File: config.mk
export PLATFORM = asap7
export DESIGN_NAME = instr_encoder_loader
export DESIGN_NICKNAME = d
export VERILOG_FILES = /design/src/rtl/isa_pkg.sv /design/src/rtl/instr_field_packer.sv /design/src/rtl/instr_encoder_loader.sv
export SDC_FILE = /design/constraint.sdc
export NUM_CORES = 1
export LEC_CHECK = 0
export BUFFER_PORTS_ARGS = -buffer_cell BUFx2_ASAP7_75t_R
export CAP_MARGIN = 20
export CORE_MARGIN = 3
export CORE_UTILIZATION = 61
export CORNER = TC
export CTS_BUF_LIST = BUFx8_ASAP7_75t_R BUFx16f_ASAP7_75t_R
export DETAILED_ROUTE_END_ITERATION = 7
export MAX_ROUTING_LAYER = M5
export PLACE_DENSITY = 0.88
export SLEW_MARGIN = 15
export SYNTH_ARGS = -nofsm -noshare
export SYNTH_HDL_FRONTEND = slang
export SYNTH_SLANG_ARGS = --single-unit
File: constraint.sdc
# times in ps, capacitances in fF
create_clock -name clk -period 1010 [get_ports clk]
set_input_delay 202 -clock clk [delete_from_list [all_inputs] [get_ports clk]]
set_output_delay 202 -clock clk [all_outputs]
set_load 5 [all_outputs]
File: src/rtl/isa_pkg.sv
// Shared ISA definitions used by both the instruction encoder/loader and the
// CPU instruction decoder: format codes, per-format sub-opcode limits,
// condition codes, field widths, fixed opcode prefixes, the request payload
// and the list of two-word opcodes.
package isa_pkg;

   localparam int unsigned INSTR_W = 16;
   localparam int unsigned FMT_W   = 3;
   localparam int unsigned SUBOP_W = 7;
   localparam int unsigned COND_W  = 4;
   localparam int unsigned REG_W   = 3;
   localparam int unsigned IMM_W   = 16;

   // Immediate sub-field widths carried inside word0
   localparam int unsigned DIRECT_ADDR_W = 12;
   localparam int unsigned BIT_IDX_W     = 4;
   localparam int unsigned CTRL_OFF_W    = 3;

   typedef enum logic [FMT_W-1:0] {
      FMT_SREG     = 3'd0,
      FMT_SREG_BA  = 3'd1,
      FMT_DREG     = 3'd2,
      FMT_TREG     = 3'd3,
      FMT_DIRECT   = 3'd4,
      FMT_CTRL     = 3'd5,
      FMT_CTRL_OFF = 3'd6,
      FMT_RSVD     = 3'd7
   } fmt_e;

   localparam logic [COND_W-1:0] COND_ALWAYS  = 4'b0110;
   localparam logic [COND_W-1:0] COND_INVALID = 4'b1110;

   // Opcode prefixes that select the format in the top bits of word0
   localparam logic [2:0] PFX_SREG     = 3'b000;
   localparam logic [2:0] PFX_SREG_BA  = 3'b001;
   localparam logic [1:0] PFX_DREG     = 2'b01;
   localparam logic [1:0] PFX_TREG     = 2'b10;
   localparam logic [1:0] PFX_DIRECT   = 2'b11;
   localparam logic [4:0] PFX_CTRL     = 5'b11110;
   localparam logic [4:0] PFX_CTRL_OFF = 5'b11111;

   // Legal sub-opcode limits per format (SREG is {0} plus LO..HI)
   localparam logic [SUBOP_W-1:0] SREG_LO      = 7'd3;
   localparam logic [SUBOP_W-1:0] SREG_HI      = 7'd12;
   localparam logic [SUBOP_W-1:0] SREG_BA_N    = 7'd4;
   localparam logic [SUBOP_W-1:0] DREG_N       = 7'd16;
   localparam logic [SUBOP_W-1:0] TREG_N       = 7'd2;
   localparam logic [SUBOP_W-1:0] DIRECT_N     = 7'd3;
   localparam logic [SUBOP_W-1:0] CTRL_MAX     = 7'd16;
   localparam logic [SUBOP_W-1:0] CTRL_OFF_N   = 7'd2;

   // SREG sub-opcodes followed by a 16-bit immediate word: LDI, AIM, SIM
   localparam int unsigned N_TWO_WORD = 3;
   localparam logic [SUBOP_W-1:0] TWO_WORD_OPS [N_TWO_WORD] = '{7'd10, 7'd11, 7'd12};

   typedef struct packed {
      fmt_e               fmt;
      logic [SUBOP_W-1:0] subop;
      logic [COND_W-1:0]  cond;
      logic [REG_W-1:0]   ra;
      logic [REG_W-1:0]   rb;
      logic [REG_W-1:0]   rc;
      logic [IMM_W-1:0]   imm;
   } instr_req_t;

   function automatic logic is_two_word_op(input fmt_e f, input logic [SUBOP_W-1:0] s);
      logic hit;
      hit = 1'b0;
      for (int i = 0; i < int'(N_TWO_WORD); i++) begin
         if (s == TWO_WORD_OPS[i]) hit = 1'b1;
      end
      return (f == FMT_SREG) && hit;
   endfunction

endpackage

File: src/rtl/instr_field_packer.sv
// Combinational instruction packer: turns one field-level request into the
// first 16-bit instruction word and classifies it.
//   req      : request fields (format, sub-opcode, condition, registers, imm)
//   word0    : packed first instruction word
//   two_word : legal request that is followed by imm as a second word
//   legal    : format, sub-opcode and condition are all acceptable
module instr_field_packer
   import isa_pkg::*;
(
   input  instr_req_t         req,
   output logic [INSTR_W-1:0] word0,
   output logic               two_word,
   output logic               legal
);

   logic subop_ok;
   logic cond_ok;

   // Per-format packing and sub-opcode range check
   always_comb begin
      word0    = '0;
      subop_ok = 1'b0;
      cond_ok  = (req.cond != COND_INVALID);
      case (req.fmt)
         FMT_SREG: begin
            word0    = {PFX_SREG, req.subop[5:0], req.cond, req.ra};
            subop_ok = (req.subop == '0) ||
                       ((req.subop >= SREG_LO) && (req.subop <= SREG_HI));
         end
         FMT_SREG_BA: begin
            word0    = {PFX_SREG_BA, req.subop[1:0], req.cond, req.ra,
                        req.imm[BIT_IDX_W-1:0]};
            subop_ok = (req.subop < SREG_BA_N);
         end
         FMT_DREG: begin
            word0    = {PFX_DREG, req.subop[3:0], req.cond, req.ra, req.rc};
            subop_ok = (req.subop < DREG_N);
         end
         FMT_TREG: begin
            word0    = {PFX_TREG, req.subop[0], req.cond, req.ra, req.rb, req.rc};
            subop_ok = (req.subop < TREG_N);
         end
         FMT_DIRECT: begin
            // No condition field in the word; only the "always" code is meaningful
            word0    = {PFX_DIRECT, req.subop[1:0], req.imm[DIRECT_ADDR_W-1:0]};
            subop_ok = (req.subop < DIRECT_N);
            cond_ok  = (req.cond == COND_ALWAYS);
         end
         FMT_CTRL: begin
            word0    = {PFX_CTRL, req.subop, req.cond};
            subop_ok = (req.subop <= CTRL_MAX);
         end
         FMT_CTRL_OFF: begin
            word0    = {PFX_CTRL_OFF, req.subop[3:0], req.cond,
                        req.imm[CTRL_OFF_W-1:0]};
            subop_ok = (req.subop < CTRL_OFF_N);
         end
         default: begin
            word0    = '0;
            subop_ok = 1'b0;
         end
      endcase
   end

   assign legal    = subop_ok & cond_ok;
   assign two_word = legal & is_two_word_op(req.fmt, req.subop);

endmodule

File: src/rtl/instr_encoder_loader.sv
// Program loader: accepts field-level instruction requests over valid/ready,
// packs them and writes the words sequentially into the instruction RAM.
//   clk, rst_n          : clock, asynchronous active-low reset
//   restart             : synchronous clear of pointer, error and pending word1
//   in_valid / in_ready : request handshake
//   fmt..imm            : request fields
//   ram_wren/addr/data  : registered instruction RAM write port
//   word_count, full    : words written since restart, RAM full
//   err, rej            : sticky reject flag, one-cycle reject pulse
module instr_encoder_loader
   import isa_pkg::*;
#(
   parameter int unsigned ADDR_W     = 12,
   parameter int unsigned START_ADDR = 0
)(
   input  logic                clk,
   input  logic                rst_n,
   input  logic                restart,
   input  logic                in_valid,
   output logic                in_ready,
   input  logic [FMT_W-1:0]    fmt,
   input  logic [SUBOP_W-1:0]  subop,
   input  logic [COND_W-1:0]   cond,
   input  logic [REG_W-1:0]    ra,
   input  logic [REG_W-1:0]    rb,
   input  logic [REG_W-1:0]    rc,
   input  logic [IMM_W-1:0]    imm,
   output logic                ram_wren,
   output logic [ADDR_W-1:0]   ram_addr,
   output logic [INSTR_W-1:0]  ram_data,
   output logic [ADDR_W:0]     word_count,
   output logic                full,
   output logic                err,
   output logic                rej
);

   localparam int unsigned CNT_W = ADDR_W + 1;
   localparam logic [CNT_W-1:0] CAPACITY  = {1'b1, {ADDR_W{1'b0}}};
   localparam logic [CNT_W-1:0] LAST_SLOT = CAPACITY - CNT_W'(1);

   typedef enum logic {
      ST_IDLE = 1'b0,
      ST_EXT  = 1'b1
   } state_e;

   state_e              state_q, state_d;
   logic [CNT_W-1:0]    wc_q, wc_d;
   logic                wren_q, wren_d;
   logic [ADDR_W-1:0]   addr_q, addr_d;
   logic [INSTR_W-1:0]  data_q, data_d;
   logic [INSTR_W-1:0]  word1_q, word1_d;
   logic                err_q, err_d;
   logic                rej_q, rej_d;

   instr_req_t          req;
   logic [INSTR_W-1:0]  word0;
   logic                two_word;
   logic                legal;
   logic                accept;
   logic [ADDR_W-1:0]   wr_addr;

   assign req = '{fmt:   fmt_e'(fmt),
                  subop: subop,
                  cond:  cond,
                  ra:    ra,
                  rb:    rb,
                  rc:    rc,
                  imm:   imm};

   instr_field_packer u_packer (
      .req      (req),
      .word0    (word0),
      .two_word (two_word),
      .legal    (legal)
   );

   assign full     = (wc_q == CAPACITY);
   assign in_ready = (state_q == ST_IDLE) & ~full & ~restart;
   assign accept   = in_valid & in_ready;
   // Wraps naturally modulo 2**ADDR_W
   assign wr_addr  = ADDR_W'(START_ADDR) + wc_q[ADDR_W-1:0];

   // Next-state, write and reject decisions
   always_comb begin
      state_d = state_q;
      wc_d    = wc_q;
      wren_d  = 1'b0;
      addr_d  = addr_q;
      data_d  = data_q;
      word1_d = word1_q;
      err_d   = err_q;
      rej_d   = 1'b0;

      if (restart) begin
         state_d = ST_IDLE;
         wc_d    = '0;
         err_d   = 1'b0;
      end else begin
         case (state_q)
            ST_IDLE: begin
               if (accept) begin
                  // A two-word form needs both slots; never write half of it
                  if (!legal || (two_word && (wc_q == LAST_SLOT))) begin
                     rej_d = 1'b1;
                     err_d = 1'b1;
                  end else begin
                     wren_d = 1'b1;
                     addr_d = wr_addr;
                     data_d = word0;
                     wc_d   = wc_q + CNT_W'(1);
                     if (two_word) begin
                        word1_d = imm;
                        state_d = ST_EXT;
                     end
                  end
               end
            end
            ST_EXT: begin
               wren_d  = 1'b1;
               addr_d  = wr_addr;
               data_d  = word1_q;
               wc_d    = wc_q + CNT_W'(1);
               state_d = ST_IDLE;
            end
            default: state_d = ST_IDLE;
         endcase
      end
   end

   // State and output registers
   always_ff @(posedge clk or negedge rst_n) begin
      if (!rst_n) begin
         state_q <= ST_IDLE;
         wc_q    <= '0;
         wren_q  <= 1'b0;
         addr_q  <= '0;
         data_q  <= '0;
         word1_q <= '0;
         err_q   <= 1'b0;
         rej_q   <= 1'b0;
      end else begin
         state_q <= state_d;
         wc_q    <= wc_d;
         wren_q  <= wren_d;
         addr_q  <= addr_d;
         data_q  <= data_d;
         word1_q <= word1_d;
         err_q   <= err_d;
         rej_q   <= rej_d;
      end
   end

   assign ram_wren   = wren_q;
   assign ram_addr   = addr_q;
   assign ram_data   = data_q;
   assign word_count = wc_q;
   assign err        = err_q;
   assign rej        = rej_q;

endmodule
File: asap7_excerpts/config.mk
# Some lines of asap7/config.mk
# The design's config.mk overrides what is set with ?=.
export DONT_USE_CELLS          = *x1p*_ASAP7* *xp*_ASAP7*
export DONT_USE_CELLS          += SDF* ICG*
export IO_PLACER_H             ?= M4
export IO_PLACER_V             ?= M5
export MIN_ROUTING_LAYER       ?= M2
export MIN_CLK_ROUTING_LAYER   ?= M4
export MAX_ROUTING_LAYER       ?= M7
File: asap7_excerpts/tech.lef
# Some lines of asap7/lef/asap7_tech_1x_201209.lef
LAYER M1
  TYPE ROUTING ;
  DIRECTION VERTICAL ;
  PITCH 0.036 ;
  WIDTH 0.018 ;
END M1
LAYER M2
  TYPE ROUTING ;
  DIRECTION HORIZONTAL ;
  WIDTH 0.018 ;
  PITCH 0.045 0.036 ;
END M2
LAYER M3
  TYPE ROUTING ;
  DIRECTION VERTICAL ;
  PITCH 0.036 ;
  WIDTH 0.018 ;
END M3
LAYER M4
  TYPE ROUTING ;
  DIRECTION HORIZONTAL ;
  PITCH 0.048 ;
  WIDTH 0.024 ;
END M4
LAYER M5
  TYPE ROUTING ;
  DIRECTION VERTICAL ;
  PITCH 0.048 ;
  WIDTH 0.024 ;
END M5
LAYER M6
  TYPE ROUTING ;
  DIRECTION HORIZONTAL ;
  PITCH 0.064 ;
  WIDTH 0.032 ;
END M6
LAYER M7
  TYPE ROUTING ;
  DIRECTION VERTICAL ;
  PITCH 0.064 ;
  WIDTH 0.032 ;
  TYPE ROUTING ;
  DIRECTION VERTICAL ;
END M7
# Some lines of asap7/lef/asap7sc7p5t_28_R_1x_220121a.lef
SITE asap7sc7p5t
  CLASS CORE ;
  SIZE 0.054 BY 0.270 ;
END asap7sc7p5t
File: asap7_excerpts/setRC.tcl
# Some lines of asap7/setRC.tcl
# Resistance in kohm and capacitance in fF, per um of wire. Final timing uses extracted values instead.
set_layer_rc -layer M2 -resistance 4.62311E-02 -capacitance 1.84542E-01
set_layer_rc -layer M3 -resistance 3.63251E-02 -capacitance 1.53955E-01
set_layer_rc -layer M4 -resistance 2.03083E-02 -capacitance 1.89434E-01
set_layer_rc -layer M5 -resistance 1.93005E-02 -capacitance 1.71593E-01
set_layer_rc -layer M6 -resistance 1.18619E-02 -capacitance 1.76146E-01
set_layer_rc -layer M7 -resistance 1.25311E-02 -capacitance 1.47030E-01
set_wire_rc -signal -resistance 3.23151E-02 -capacitance 1.73323E-01
set_wire_rc -clock -resistance 5.13971E-02 -capacitance 1.44549E-01
File: asap7_excerpts/cells.lib
/* Excerpt of the cell library that the flow read, with its values unchanged. Cells: for some kinds
   of gate, the type with the most instances after synthesis of the first run. It also covers part
   of the worst setup path after synthesis of the first run. Delay tables are given for some arcs of
   that path. The other tables are samples, cut to their first index points. All files have the
   units and conditions of the first. Everything else is left out. */
/* asap7/lib/NLDM/asap7sc7p5t_AO_RVT_TT_nldm_211120.lib.gz */
library (asap7sc7p5t_AO_RVT_TT_nldm_211120) {
  delay_model : table_lookup;
  capacitive_load_unit (1,ff);
  leakage_power_unit : "1pW";
  time_unit : "1ps";
  voltage_unit : "1V";
  nom_temperature : 25;
  nom_voltage : 0.7;
  operating_conditions (PVT_0P7V_25C) {
    process : 1;
    temperature : 25;
    voltage : 0.7;
  }
  power_lut_template (power_template_7x7_x1) {
    variable_1 : input_transition_time;
    variable_2 : total_output_net_capacitance;
  }
  cell (AO21x1_ASAP7_75t_R) {
    area : 0.08748;
    leakage_power () {
      value : 121.333;
    }
    pin (Y) {
      direction : output;
      function : "(A1 * A2) + (B)";
      internal_power () {
        related_pin : "B";
        when : "(!A1 * !A2)";
        rise_power (power_template_7x7_x1) {
          index_1 ("5, 10");
          index_2 ("0.72, 1.44, 2.88");
          values ( \
            "0.101072, 0.105126, 0.108445", \
            "0.096912, 0.100737, 0.104178" \
          );
        }
      }
    }
    pin (A1) {
      direction : input;
      capacitance : 0.556025;
    }
    pin (A2) {
      direction : input;
      capacitance : 0.57002;
    }
    pin (B) {
      direction : input;
      capacitance : 0.570737;
    }
  }
}
/* asap7/lib/NLDM/asap7sc7p5t_INVBUF_RVT_TT_nldm_220122.lib.gz */
library (asap7sc7p5t_INVBUF_RVT_TT_nldm_211120) {
  lu_table_template (delay_template_7x7_x1) {
    variable_1 : input_net_transition;
    variable_2 : total_output_net_capacitance;
  }
  cell (BUFx2_ASAP7_75t_R) {
    area : 0.0729;
    pin (Y) {
      direction : output;
      function : "A";
      timing () {
        related_pin : "A";
        timing_sense : positive_unate;
        timing_type : combinational;
        cell_rise (delay_template_7x7_x1) {
          index_1 ("5, 10, 20, 40, 80, 160, 320");
          index_2 ("1.44, 2.88, 5.76, 11.52, 23.04, 46.08, 92.16");
          values ( \
            "17.1391, 20.4947, 26.5415, 38.1179, 60.9729, 106.576, 197.685", \
            "18.9382, 22.2233, 28.3809, 39.8884, 62.7182, 108.327, 199.436", \
            "22.2077, 25.515, 31.5351, 43.0399, 65.9169, 111.526, 202.637", \
            "27.6291, 31.04, 37.1229, 48.6769, 71.4952, 117.088, 208.215", \
            "34.9755, 38.488, 44.615, 56.2311, 79.1033, 124.755, 215.846", \
            "44.65, 48.4698, 54.6971, 66.3408, 89.2373, 135.164, 226.117", \
            "56.8816, 61.3067, 67.9985, 79.7046, 102.412, 148.057, 239.265" \
          );
        }
      }
    }
    pin (A) {
      direction : input;
      capacitance : 0.534279;
    }
  }
  cell (INVx1_ASAP7_75t_R) {
    area : 0.04374;
    leakage_power () {
      value : 51.1588;
    }
    pin (Y) {
      direction : output;
      function : "!A";
    }
    pin (A) {
      direction : input;
      capacitance : 0.619928;
    }
  }
}
/* asap7/lib/NLDM/asap7sc7p5t_OA_RVT_TT_nldm_211120.lib.gz */
library (asap7sc7p5t_OA_RVT_TT_nldm_211120) {
  cell (OAI21x1_ASAP7_75t_R) {
    area : 0.11664;
    leakage_power () {
      value : 140.085;
    }
    pin (Y) {
      direction : output;
      function : "(!A1 * !A2) + (!B)";
    }
    pin (A1) {
      direction : input;
      capacitance : 1.1124;
    }
    pin (A2) {
      direction : input;
      capacitance : 0.952497;
    }
    pin (B) {
      direction : input;
      capacitance : 1.25069;
    }
  }
}
/* asap7/lib/NLDM/asap7sc7p5t_SEQ_RVT_TT_nldm_220123.lib */
library (asap7sc7p5t_SEQ_RVT_TT_nldm_220123) {
  power_lut_template (passive_power_template_7x1) {
    variable_1 : input_transition_time;
  }
  cell (DFFASRHQNx1_ASAP7_75t_R) {
    area : 0.37908;
    leakage_power () {
      value : 288.555;
    }
    pin (QN) {
      direction : output;
      function : "IQN";
    }
    pin (CLK) {
      direction : input;
      capacitance : 0.462899;
      internal_power () {
        when : "(!D * !RESETN * !SETN * !QN)";
        rise_power (passive_power_template_7x1) {
          index_1 ("5, 10");
          values ( \
            "0.267014, 0.264108" \
          );
        }
      }
    }
    pin (D) {
      direction : input;
      capacitance : 0.561679;
    }
    pin (RESETN) {
      direction : input;
      capacitance : 0.73979;
    }
    pin (SETN) {
      direction : input;
      capacitance : 1.07945;
    }
    ff (IQN,IQNN) {
      clear : "!SETN";
      clocked_on : "CLK";
      next_state : "!D";
      preset : "!RESETN";
    }
  }
}
/* asap7/lib/NLDM/asap7sc7p5t_SIMPLE_RVT_TT_nldm_211120.lib.gz */
library (asap7sc7p5t_SIMPLE_RVT_TT_nldm_211120) {
  lu_table_template (delay_template_7x7_x1) {
    variable_1 : input_net_transition;
    variable_2 : total_output_net_capacitance;
  }
  cell (NAND2x1_ASAP7_75t_R) {
    area : 0.08748;
    leakage_power () {
      value : 91.2355;
    }
    pin (Y) {
      direction : output;
      function : "(!A) + (!B)";
      timing () {
        related_pin : "B";
        timing_sense : negative_unate;
        timing_type : combinational;
        cell_rise (delay_template_7x7_x1) {
          index_1 ("5, 10, 20, 40, 80, 160, 320");
          index_2 ("0.72, 1.44, 2.88, 5.76, 11.52, 23.04, 46.08");
          values ( \
            "8.419, 11.4826, 17.3441, 28.825, 51.5979, 97.0323, 187.847", \
            "10.162, 13.1686, 19.0423, 30.5922, 53.3917, 98.8044, 189.635", \
            "13.3084, 16.7799, 22.6515, 34.1504, 57.0868, 102.469, 193.251", \
            "17.7759, 22.5123, 29.8862, 41.8162, 64.6018, 110.272, 200.694", \
            "24.1527, 30.6965, 40.686, 55.8825, 79.3889, 124.63, 215.237", \
            "33.4962, 42.2914, 56.0224, 77.1194, 108.249, 155.287, 246.146", \
            "47.5216, 58.9688, 78.0247, 106.629, 149.89, 212.137, 307.112" \
          );
        }
      }
    }
    pin (A) {
      direction : input;
      capacitance : 0.990183;
    }
    pin (B) {
      direction : input;
      capacitance : 0.990331;
    }
  }
  cell (NOR2x1_ASAP7_75t_R) {
    area : 0.08748;
    pin (Y) {
      direction : output;
      function : "(!A * !B)";
      timing () {
        related_pin : "B";
        timing_sense : negative_unate;
        timing_type : combinational;
        cell_fall (delay_template_7x7_x1) {
          index_1 ("5, 10, 20, 40, 80, 160, 320");
          index_2 ("0.72, 1.44, 2.88, 5.76, 11.52, 23.04, 46.08");
          values ( \
            "7.43746, 9.9339, 14.7059, 24.0768, 42.7838, 80.1094, 154.764", \
            "9.06089, 11.5417, 16.4448, 25.7787, 44.5342, 81.8424, 156.466", \
            "11.6821, 14.8341, 19.867, 29.299, 48.0189, 85.2409, 159.968", \
            "15.2783, 19.5744, 26.2043, 36.3938, 55.0684, 92.5107, 166.811", \
            "20.1884, 25.9605, 35.1044, 48.7026, 69.7167, 107.044, 181.205", \
            "26.9752, 34.8514, 47.2917, 66.0905, 94.0984, 135.964, 210.14", \
            "36.3657, 47.0843, 63.6853, 89.4632, 127.108, 184.665, 268.804" \
          );
        }
      }
    }
    pin (A) {
      direction : input;
      capacitance : 1.00136;
    }
    pin (B) {
      direction : input;
      capacitance : 1.01718;
    }
  }
}
Cells and area after synthesis of the first run, for the excerpt's cell types
- instances and area (cell type ; count ; total area (um2)):
    INVx1 ; 63 ; 2.756
    DFFASRHQNx1 ; 61 ; 23.124
    AO21x1 ; 45 ; 3.937
    NAND2x1 ; 39 ; 3.412
    OAI21x1 ; 25 ; 2.916
    BUFx2 ; 22 ; 1.604
    NOR2x1 ; 10 ; 0.875
    other types (23) ; 165 ; 18.065
    total ; 430 ; 56.687

Worst setup path after synthesis of the first run, arc by arc
OpenSTA, ideal clock, no wires.
- path kind: input -> output
- arrival at the input port: 202.0 ps
- arcs (cell type ; arc ; edges ; input slew (ps) ; output load (fF) ; arc delay (ps)):
    BUFx2 ; A to Y ; rise to rise ; 0.0 ; 8.97 ; 31.2
    INVx1 ; A to Y ; rise to fall ; 42.7 ; 4.67 ; 31.8
    NAND2x1 ; B to Y ; fall to rise ; 38.9 ; 1.58 ; 22.9
    NOR2x1 ; B to Y ; rise to fall ; 25.1 ; 5.00 ; 28.6
- data arrival time: 316.5 ps
- required time: 808.0 ps
- slack: 491.5 ps

==> run summary, run 1 <==
total of max-cap violations: 0
Core Util, Final: 0.772
CTS clock-pin slew for the worst setup and hold paths: 14 ps
Clock Sinks: 61
largest net degree at the start of global routing: 62
worst-skew pair later-pin latency: 53 ps
CTS tree: done
kind of end point of the critical path: flip-flop
commonest non-fill, non-tap cell in the layout: BUFx2
library cells used by synthesis: 30
GRT Overall Usage: 0.0902
Final Max Slew Viols: 0
worst-case reg-to-reg path depth: 8
n_diodes: 0
Async S/R FF share, synth: 1.00
share of cells above drive strength 1: 0.298
nets: 605
Hold Crit Class: flip-flop to flip-flop
GRT overflow: 0
RSZ-0062 raised after global routing: false
DR iter-0 viols: 121
Starting Density: 0.642
worst hold endpoint: word1_q[6]$_DFFE_PN0P_
worst slew pin tran: 218 ps
die width: 15.6 um
crit share post-route: 0.736
synthesized instance count: 430
worst path required time: 1039 ps
Post-CTS Setup Inserts: 0
Main synth FF type: DFFASRHQNx1
Pwr Density: 2790 mW/mm2
global-route wire length before repair: 2.22 mm
vias in the first global route: 4,050
number of setup violations in the final report: 0
gpl congestion: 0.593
crit-path max cell delay: 118 ps
Clock Tree Buf Depth: 2
Final ANT Viol Nets: 0
most frequent cells in the layout: BUFx2 (88), INVx1 (65), DFFASRHQNx1 (61), TIEHIx1 (61), AO21x1 (45)
core area: 88.2 um2
dpl hpwl: 1.09 mm
row count: 34
hold_sp: word1_q[6]$_DFFE_PN0P_
Root Driver: BUFx8
status: finished clean
hold depth: 1
Hold Fails Final Rpt: 0
fin crit period: 743 ps
Synth Register Bits: 61
drt wl/cell: 2.25 um
post-synthesis sequential area ratio: 0.408
Reg2Reg Setup Slack: 371 ps
relative max-transition margin: 0.318
vias per inst: 7.42
Synth Cell Area: 56.7 um2
DIE HEIGHT: 15.6 um
Arrival @ worst endpoint: 772 ps
Crit-path slowest cell: INVx2
Leakage: 52.1 nW
area grow syn2layout: 20.1%
Reg-to-Reg End: ram_data[14]$_DFFE_PN0P_
Yosys Warn Count: 1
Mean Syn Cell Area: 0.132 um2
pre-CTS WS: 234 ps
drt drc: 0
Vias: 4,711
Worst Setup Path Type: input port to flip-flop
final WL: 1.43 mm
crit start category: input port
Placed Area: 65.3 um2
leading area contributor after synthesis: DFFASRHQNx1
hold buffers post-CTS: 0
Num CTS Buffers: 9
IO Pins: 89
DR pass1 iterations: 4
setup ws final: 267 ps
Fmax: 1350 MHz
setup_tns: 0 ps
clk_skew: 3.34 ps
H-tree depth: 3
# port buffers: 88
Synth area leaders: DFFASRHQNx1 (41%), AO21x1 (6.9%), NAND2x1 (6.0%)
worst vdd ir: 1.15 mV
worst r2r src: state_q$_DFF_PN0_
die area: 245 um2
Post-Layout Inst Area: 68.1 um2
crit-path max FO: 46
crit path cell chain: BUFx2 > INVx1 > AND2x2 > AO33x2 > AO221x1 > AOI22x1 > INVx2 > OA211x2 > AOI21x1
Yosys top cell area share: 0.408
# resized after CTS: 0
metrics by stage:
stage | instances | hold WS [ps] | power, mW
after floorplan | 490 | 53.7 | 0.110
after global placement | 617 | 55.7 | 0.127
after detailed placement | 617 | 56.9 | 0.128
after CTS | 633 | 56.4 | 0.189
after global routing | 635 | 58.0 | 0.196
final | 635 | 56.7 | 0.190
synthesized netlist by cell type, drive strengths merged (4+ instances only):
master and number:
INV 64, DFFASRHQN 61, NAND2 39, AOI21 4, AO221 16, AND2 21
OA211 17, BUF 30, AOI211 4, AO32 10, AND3 22, OAI22 4
AND4 7, OR3 12, AO21 45, NOR2 10, OR4 4, AO22 7
OA21 18, OAI21 25
how the worst max path moves through the flow:
stage | from | to | slack [ps] | cells after the start
after global routing | fmt[2] | ram_data[14]$_DFFE_PN0P_ | 251 | 9
after detailed placement | fmt[2] | ram_data[14]$_DFFE_PN0P_ | 234 | 9
after floorplan | restart | in_ready | 491 | 4
after CTS | fmt[2] | ram_data[14]$_DFFE_PN0P_ | 289 | 9
final | fmt[2] | ram_data[14]$_DFFE_PN0P_ | 267 | 9
after global placement | fmt[2] | ram_data[14]$_DFFE_PN0P_ | 243 | 9
layer usage:
metal	wire length, um	GRT usage
M5	75	0.0251
M2	465	0.156
M6	0	-
M7	0	-
M4	239	0.0327
M3	651	0.126
cell type report:
class,count,area (um2)
Clock buffer,9,1.57
Clock inverter,7,0.525
Fill cell,461,20.1
Inverter,64,2.81
Multi-Input combinational cell,274,28.3
Sequential cell,61,23.1
Tap cell,68,1.98
Tie cell,61,2.67
Timing Repair Buffer,91,7.14
worst max-delay path: cells and delay by family:
kind | cells | cell delay [ps]
buf+inv | 3 | 225
compound gates | 5 | 271
simple gates | 1 | 51
flip-flops by register name, indices dropped and copies added (netlist names):
register,flops
ram_addr,12
state_q,1
err,1
ram_wren,1
word1_q,16
ram_data,16
word_count,13
rej,1
kinds of logic (layout without fill, tap and decap cells):
| logic type | count (synthesis) | count (layout) | share of synthesized area |
|---|---|---|---|
| flip-flops | 61 | 61 | 0.408 |
| other | 1 | 61 | 0.000772 |
| XOR/XNOR | 3 | 3 | 0.00849 |
| buffers and inverters | 94 | 171 | 0.0928 |
| AND/OR/NAND/NOR | 119 | 119 | 0.188 |
| AO/OA/AOI/OAI | 152 | 152 | 0.302 |
power breakdown:
group | switching [mW] | internal, mW
combinational | 0.0369 | 0.0235
sequential | 0.00253 | 0.0642
clock | 0.0296 | 0.0330
(Power assumes the default switching activity.)
==> inputs of run 2 (changes only) <==
Settings changed: CORE_UTILIZATION 61 to 56, PLACE_DENSITY 0.88 to 0.82.
Clock period 1010 ps to 700 ps, I/O delays scaled along.
==> run 2 against run 1 <==
Utilization fell by 7.1 points. First-iteration DRC count rose by 27%. Design area barely moved. Count of clock-buffer cells in the layout rose by 1. Non-clock buffer count rose by 1. Die area rose by 5.5%.
==> run summary, run 2 (synthesis gave the netlist of run 1 again) <==
status: finished clean (unchanged)
H-tree depth: 3 (unchanged)
Core Util, Final: 0.701 (was 0.772)
relative max-transition margin: 0.376 (was 0.318)
row count: 36 (was 34)
kind of end point of the critical path: flip-flop (unchanged)
drt wl/cell: 2.20 um (was 2.25 um)
final std cells w/o fill: 640 (was 635)
Cells after DPL: 624 (was 617)
clk_skew: 4.30 ps (was 3.34 ps)
crit path cell chain: BUFx2 > INVx1 > AND2x2 > AO33x2 > AO221x1 > AOI22x1 > INVx2 > OA211x2 > AOI21x1 (unchanged)
crit-path max FO: 46 (unchanged)
most frequent cells in the layout: BUFx2 (88), INVx1 (63), DFFASRHQNx1 (61), TIEHIx1 (61), AO21x1 (45) (was BUFx2 (88), INVx1 (65), DFFASRHQNx1 (61), TIEHIx1 (61), AO21x1 (45))
DR pass1 iterations: 4 (unchanged)
crit start category: input port (unchanged)
crit share post-route: 0.776
setup_tns: 0 ps (unchanged)
Pwr Density: 4120 mW/mm2 (was 2790 mW/mm2)
vias per inst: 7.18 (was 7.42)
worst slew pin tran: 200 ps (was 218 ps)
hold buffers post-CTS: 0 (unchanged)
worst-skew pair later-pin latency: 54 ps (was 53 ps)
Comb pwr share: 0.307 (was 0.318)
total of max-cap violations: 0 (unchanged)
n_diodes: 0 (unchanged)
drt drc: 0 (unchanged)
crit-path max cell delay: 77 ps (was 118 ps)
largest net degree at the start of global routing: 62 (unchanged)
Fmax: 1840 MHz
PnR Total Power: 280 uW (was 190 uW)
Clock Sinks: 61 (unchanged)
Post-Layout Inst Area: 68.0 um2 (was 68.1 um2)
WHS: 56.0 ps (was 56.7 ps)
Post-CTS Setup Inserts: 0 (unchanged)
vias in the first global route: 4,067 (was 4,050)
worst path required time: 733 ps (was 1039 ps)
die width: 16.1 um (was 15.6 um)
Crit-path slowest cell: OA211x2 (was INVx2)
RSZ-0062 raised after global routing: false (unchanged)
Leakage: 52.0 nW (was 52.1 nW)
die area: 258 um2 (was 245 um2)
dpl hpwl: 1.09 mm (about the same)
DIE HEIGHT: 16.1 um (was 15.6 um)
Seq pwr share: 0.344 (was 0.352)
nets: 606 (was 605)
Final ANT Viol Nets: 0 (unchanged)
setup ws final: 157 ps (was 267 ps)
core area: 97.1 um2 (was 88.2 um2)
gpl congestion: 0.587 (was 0.593)
clock network power share: 0.349 (was 0.330)
pre-CTS WS: 103 ps (was 234 ps)
Starting Density: 0.584 (was 0.642)
GRT Overall Usage: 0.0829 (was 0.0902)
Placed Area: 65.7 um2 (was 65.3 um2)
DR iter-0 viols: 154 (was 121)
IO Pins: 89 (unchanged)
Final Max Slew Viols: 0 (unchanged)
Sw Ratio: 0.363 (was 0.364)
# port buffers: 88 (unchanged)
P_int: 179 uW (was 121 uW)
Worst Setup Path Type: input port to flip-flop (unchanged)
Num CTS Buffers: 9 (unchanged)
CTS tree: done (unchanged)
final WL: 1.41 mm (was 1.43 mm)
Vias: 4,595 (was 4,711)
Hold Crit Class: flip-flop to flip-flop (unchanged)
Crit path max-delay family: compound AO/OA/AOI/OAI gates (unchanged)
CTS clock-pin slew for the worst setup and hold paths: 16 ps (was 14 ps)
number of setup violations in the final report: 0 (unchanged)
area grow syn2layout: 20.0% (was 20.1%)
share of cells above drive strength 1: 0.303 (was 0.298)
worst vdd ir: 1.82 mV (was 1.15 mV)
Clock Tree Buf Depth: 2 (unchanged)
fin crit period: 543 ps
commonest non-fill, non-tap cell in the layout: BUFx2 (unchanged)
Root Driver: BUFx8 (unchanged)
Critical path buffers and inverters: 3 (unchanged)
GRT overflow: 0 (unchanged)
global-route wire length before repair: 2.17 mm (was 2.22 mm)
Hold Fails Final Rpt: 0 (unchanged)
# resized after CTS: 0 (unchanged)
P_sw: 102 uW (was 69.0 uW)
Arrival @ worst endpoint: 576 ps (was 772 ps)
[run 2: cell count changes in the layout (fill, tap and decap cells not counted), sizes merged]
cell and change:
INV -1, BUF +2
[run 2: final timing paths]
check	start	end	slack (ps)	depth (start not counted)
worst min-delay path	word1_q[10]$_DFFE_PN0P_	word1_q[10]$_DFFE_PN0P_	56	1
worst max register to register	word_count[0]$_DFFE_PN0P_	ram_data[14]$_DFFE_PN0P_	238	8
worst max-delay path	fmt[2]	ram_data[14]$_DFFE_PN0P_	157	9
worst min register to register	word1_q[10]$_DFFE_PN0P_	word1_q[10]$_DFFE_PN0P_	56	1
max in group asynchronous	rst_n	word1_q[1]$_DFFE_PN0P_	519	2
min in group asynchronous	rst_n	ram_data[15]$_DFFE_PN0P_	126	2
[run 2: worst register-to-register path, stage delays in order (launching register included)]
cell and delay, ps:
DFFASRHQNx1 88, OR4x1 60, OR4x1 52, NOR2x1 23, AOI211x1 34, AOI22x1 26, INVx2 65, OA211x2 81
AOI21x1 14
[run 2: layout make-up]
cell class                 count  area, um2
timing repair buffer          92       6.77
sequential                    61       23.1
clock buffer                  10       1.75
fill                         510       29.1
inverter                      64       2.81
clock inverter                 6      0.569
tie                           61       2.67
multi-input combinational    274       28.3
tap                           72       2.10
[run 2: layer usage]
| layer | GRT usage | vias up | routed length, um |
|---|---|---|---|
| M7 | - | - | 0 |
| M6 | - | 0 | 0 |
| M5 | 0.0249 | 0 | 84 |
| M4 | 0.0291 | 59 | 210 |
| M3 | 0.118 | 399 | 630 |
| M2 | 0.140 | 2437 | 486 |
| M1 | - | 1700 | - |
[run 2: power groups by stage]
| stage | clock network [mW] | logic (mW) | registers, mW |
|---|---|---|---|
| 6_report | 0.0978 | 0.0862 | 0.0963 |
| 3_5_place_dp | 0 | 0.0868 | 0.0983 |
| 2_1_floorplan | 0 | 0.0608 | 0.0976 |
| 3_3_place_gp | 0 | 0.0862 | 0.0980 |
| 5_1_grt | 0.102 | 0.0906 | 0.0968 |
| 4_1_cts | 0.0982 | 0.0871 | 0.0964 |
==> inputs of run 3 (changes only) <==
Clock period 700 ps to 540 ps, I/O delays scaled along.
==> run 3 against run 2 <==
Die area unchanged. Total power up 26%. Sequential share of layout area fell by 0.39 points. Flip-flop and latch count did not move. Final cell count grew 1.1%. Global-route usage increased by 0.15 points. Non-clock buffer count up 7. Clock skew is 1.2 ps lower. Count of clock-buffer cells in the layout down 1. Critical path type unchanged. Largest cell class unchanged.
==> run summary, run 3 (synthesis gave the netlist of run 1 again) <==
status: finished clean (unchanged)
PnR Total Power: 354 uW (was 280 uW)
global-route wire length before repair: 2.23 mm (was 2.17 mm)
Post-Layout Inst Area: 68.8 um2 (was 68.0 um2)
Fmax: 2280 MHz
area grow syn2layout: 21.4% (was 20.0%)
worst vdd ir: 2.58 mV (was 1.82 mV)
RSZ-0062 raised after global routing: false (unchanged)
crit path cell chain: BUFx2 > NOR2x1 > AND2x2 > OR3x1 > AO221x1 > AOI22x1 > INVx2 > BUFx6f > NAND2x1 > OA21x2 (was BUFx2 > INVx1 > AND2x2 > AO33x2 > AO221x1 > AOI22x1 > INVx2 > OA211x2 > AOI21x1)
Final Max Slew Viols: 0 (unchanged)
# resized after CTS: 0 (unchanged)
die width: 16.1 um (unchanged)
row count: 36 (unchanged)
critical path startpoint: fmt[1] (was fmt[2])
# port buffers: 88 (unchanged)
Final ANT Viol Nets: 0 (unchanged)
multi-input logic area: 28.3 um2 (unchanged)
worst path required time: 574 ps (was 733 ps)
Crit-path slowest cell: NOR2x1 (was OA211x2)
relative max-transition margin: 0.541 (was 0.376)
Placed Area: 66.2 um2 (was 65.7 um2)
largest net degree at the start of global routing: 62 (unchanged)
Vias: 4,727 (was 4,595)
drt drc: 0 (unchanged)
Sequential Area: 23.1 um2 (unchanged)
commonest non-fill, non-tap cell in the layout: BUFx2 (unchanged)
vias in the first global route: 4,234 (was 4,067)
M4 global-route usage: 0.0290 (was 0.0291)
crit start category: input port (unchanged)
CP Depth: 10 (was 9)
nets: 613 (was 606)
IO Pins: 89 (unchanged)
drt wl/cell: 2.23 um (was 2.20 um)
CTS tree: done (unchanged)
gpl congestion: 0.603 (was 0.587)
clk_skew: 3.12 ps (was 4.30 ps)
hold_sp: word1_q[10]$_DFFE_PN0P_ (unchanged)
Post-CTS Setup Inserts: 0 (unchanged)
Arrival @ worst endpoint: 473 ps (was 576 ps)
vias per inst: 7.31 (was 7.18)
CTS clock-pin slew for the worst setup and hold paths: 15 ps (was 16 ps)
total of max-cap violations: 0 (unchanged)
GR peak layer: M2 (unchanged)
most frequent cells in the layout: BUFx2 (88), INVx1 (64), DFFASRHQNx1 (61), TIEHIx1 (61), AO21x1 (45) (was BUFx2 (88), INVx1 (63), DFFASRHQNx1 (61), TIEHIx1 (61), AO21x1 (45))
worst-skew pair later-pin latency: 53 ps (was 54 ps)
# fillers: 540 (was 510)
number of setup violations in the final report: 0 (unchanged)
GRT overflow: 0 (unchanged)
final WL: 1.45 mm (was 1.41 mm)
kind of end point of the critical path: flip-flop (unchanged)
worst r2r src: word_count[0]$_DFFE_PN0P_ (unchanged)
Worst Setup Path Type: input port to flip-flop (unchanged)
dpl hpwl: 1.12 mm (was 1.09 mm)
DR pass1 iterations: 4 (unchanged)
M2 usage: 0.140 (about the same)
crit-path max cell delay: 48 ps (was 77 ps)
DIE HEIGHT: 16.1 um (unchanged)
crit share post-route: 0.813
die area: 258 um2 (unchanged)
Crit path max-delay family: simple AND/OR/NAND/NOR gates (was compound AO/OA/AOI/OAI gates)
core area: 97.1 um2 (unchanged)
DR iter-0 viols: 183 (was 154)
hold buffers post-CTS: 0 (unchanged)
worst slew pin tran: 147 ps (was 200 ps)
Starting Density: 0.584 (unchanged)
Pwr Density: 5140 mW/mm2 (was 4120 mW/mm2)
Hold Crit Class: flip-flop to flip-flop (unchanged)
Root Driver: BUFx8 (unchanged)
crit-path max FO: 31 (was 46)
n_diodes: 0 (unchanged)
hold depth: 1 (unchanged)
setup_tns: 0 ps (unchanged)
Num CTS Buffers: 9 (unchanged)
Critical path buffers and inverters: 3 (unchanged)
grt M3 use: 0.123 (was 0.118)
Hold Fails Final Rpt: 0 (unchanged)
Clock Tree Buf Depth: 2 (unchanged)
Reg2Reg Setup Slack: 111 ps (was 238 ps)
worst-case reg-to-reg path depth: 9 (was 8)
fin crit period: 439 ps
share of cells above drive strength 1: 0.310 (was 0.303)
Leakage: 53.3 nW (was 52.0 nW)
Clock Sinks: 61 (unchanged)
H-tree depth: 3 (unchanged)
GRT Overall Usage: 0.0844 (was 0.0829)
run 3: cell types whose count changed in the layout (fill, tap and decap cells not counted):
cell,previous run,this run
BUFx3,4,8
INVx2,1,3
INVx4,4,2
BUFx10,0,1
BUFx16f,0,1
BUFx6f,0,1
BUFx8,10,9
INVx1,63,64
INVx3,0,1
INVx6,1,0
run 3: metal layers:
| layer | share of wire | wire length [um] |
|---|---|---|
| M7 | 0 | 0 |
| M6 | 0 | 0 |
| M5 | 0.055 | 80 |
| M4 | 0.15 | 220 |
| M3 | 0.46 | 671 |
| M2 | 0.33 | 472 |
run 3: area by class of cell:
class,count,area share
tie,61,0.0388
timing repair buffer,99,0.113
multi-input combinational,274,0.411
tap,72,0.0305
sequential,61,0.336
inverter,64,0.0409
clock inverter,7,0.00741
clock buffer,9,0.0229
run 3: worst paths after layout:
kind                                                 end
worst max-delay path             ram_addr[0]$_DFFE_PN0P_
worst min-delay path             word1_q[10]$_DFFE_PN0P_
worst max register to register   ram_addr[8]$_DFFE_PN0P_
worst min register to register   word1_q[10]$_DFFE_PN0P_
max in group asynchronous        ram_addr[2]$_DFFE_PN0P_
min in group asynchronous       ram_data[15]$_DFFE_PN0P_
run 3: per-stage QoR:
step / utilization / setup slack [ps] / hold slack (ps) / std cells
floorplan: - / 135 / 53.7 / 490
global placement: 0.682 / 68.9 / 56.6 / 629
detailed placement: 0.682 / 60.0 / 55.8 / 629
CTS: 0.703 / 114 / 56.6 / 645
global route: 0.709 / 87.6 / 58.1 / 647
finish: 0.709 / 101 / 56.4 / 647
run 3: report_power, final:
| part | internal, mW | switching, mW |
|---|---|---|
| clock network | 0.0613 | 0.0546 |
| logic | 0.0442 | 0.0688 |
| registers | 0.120 | 0.00488 |
| total | 0.226 | 0.128 |
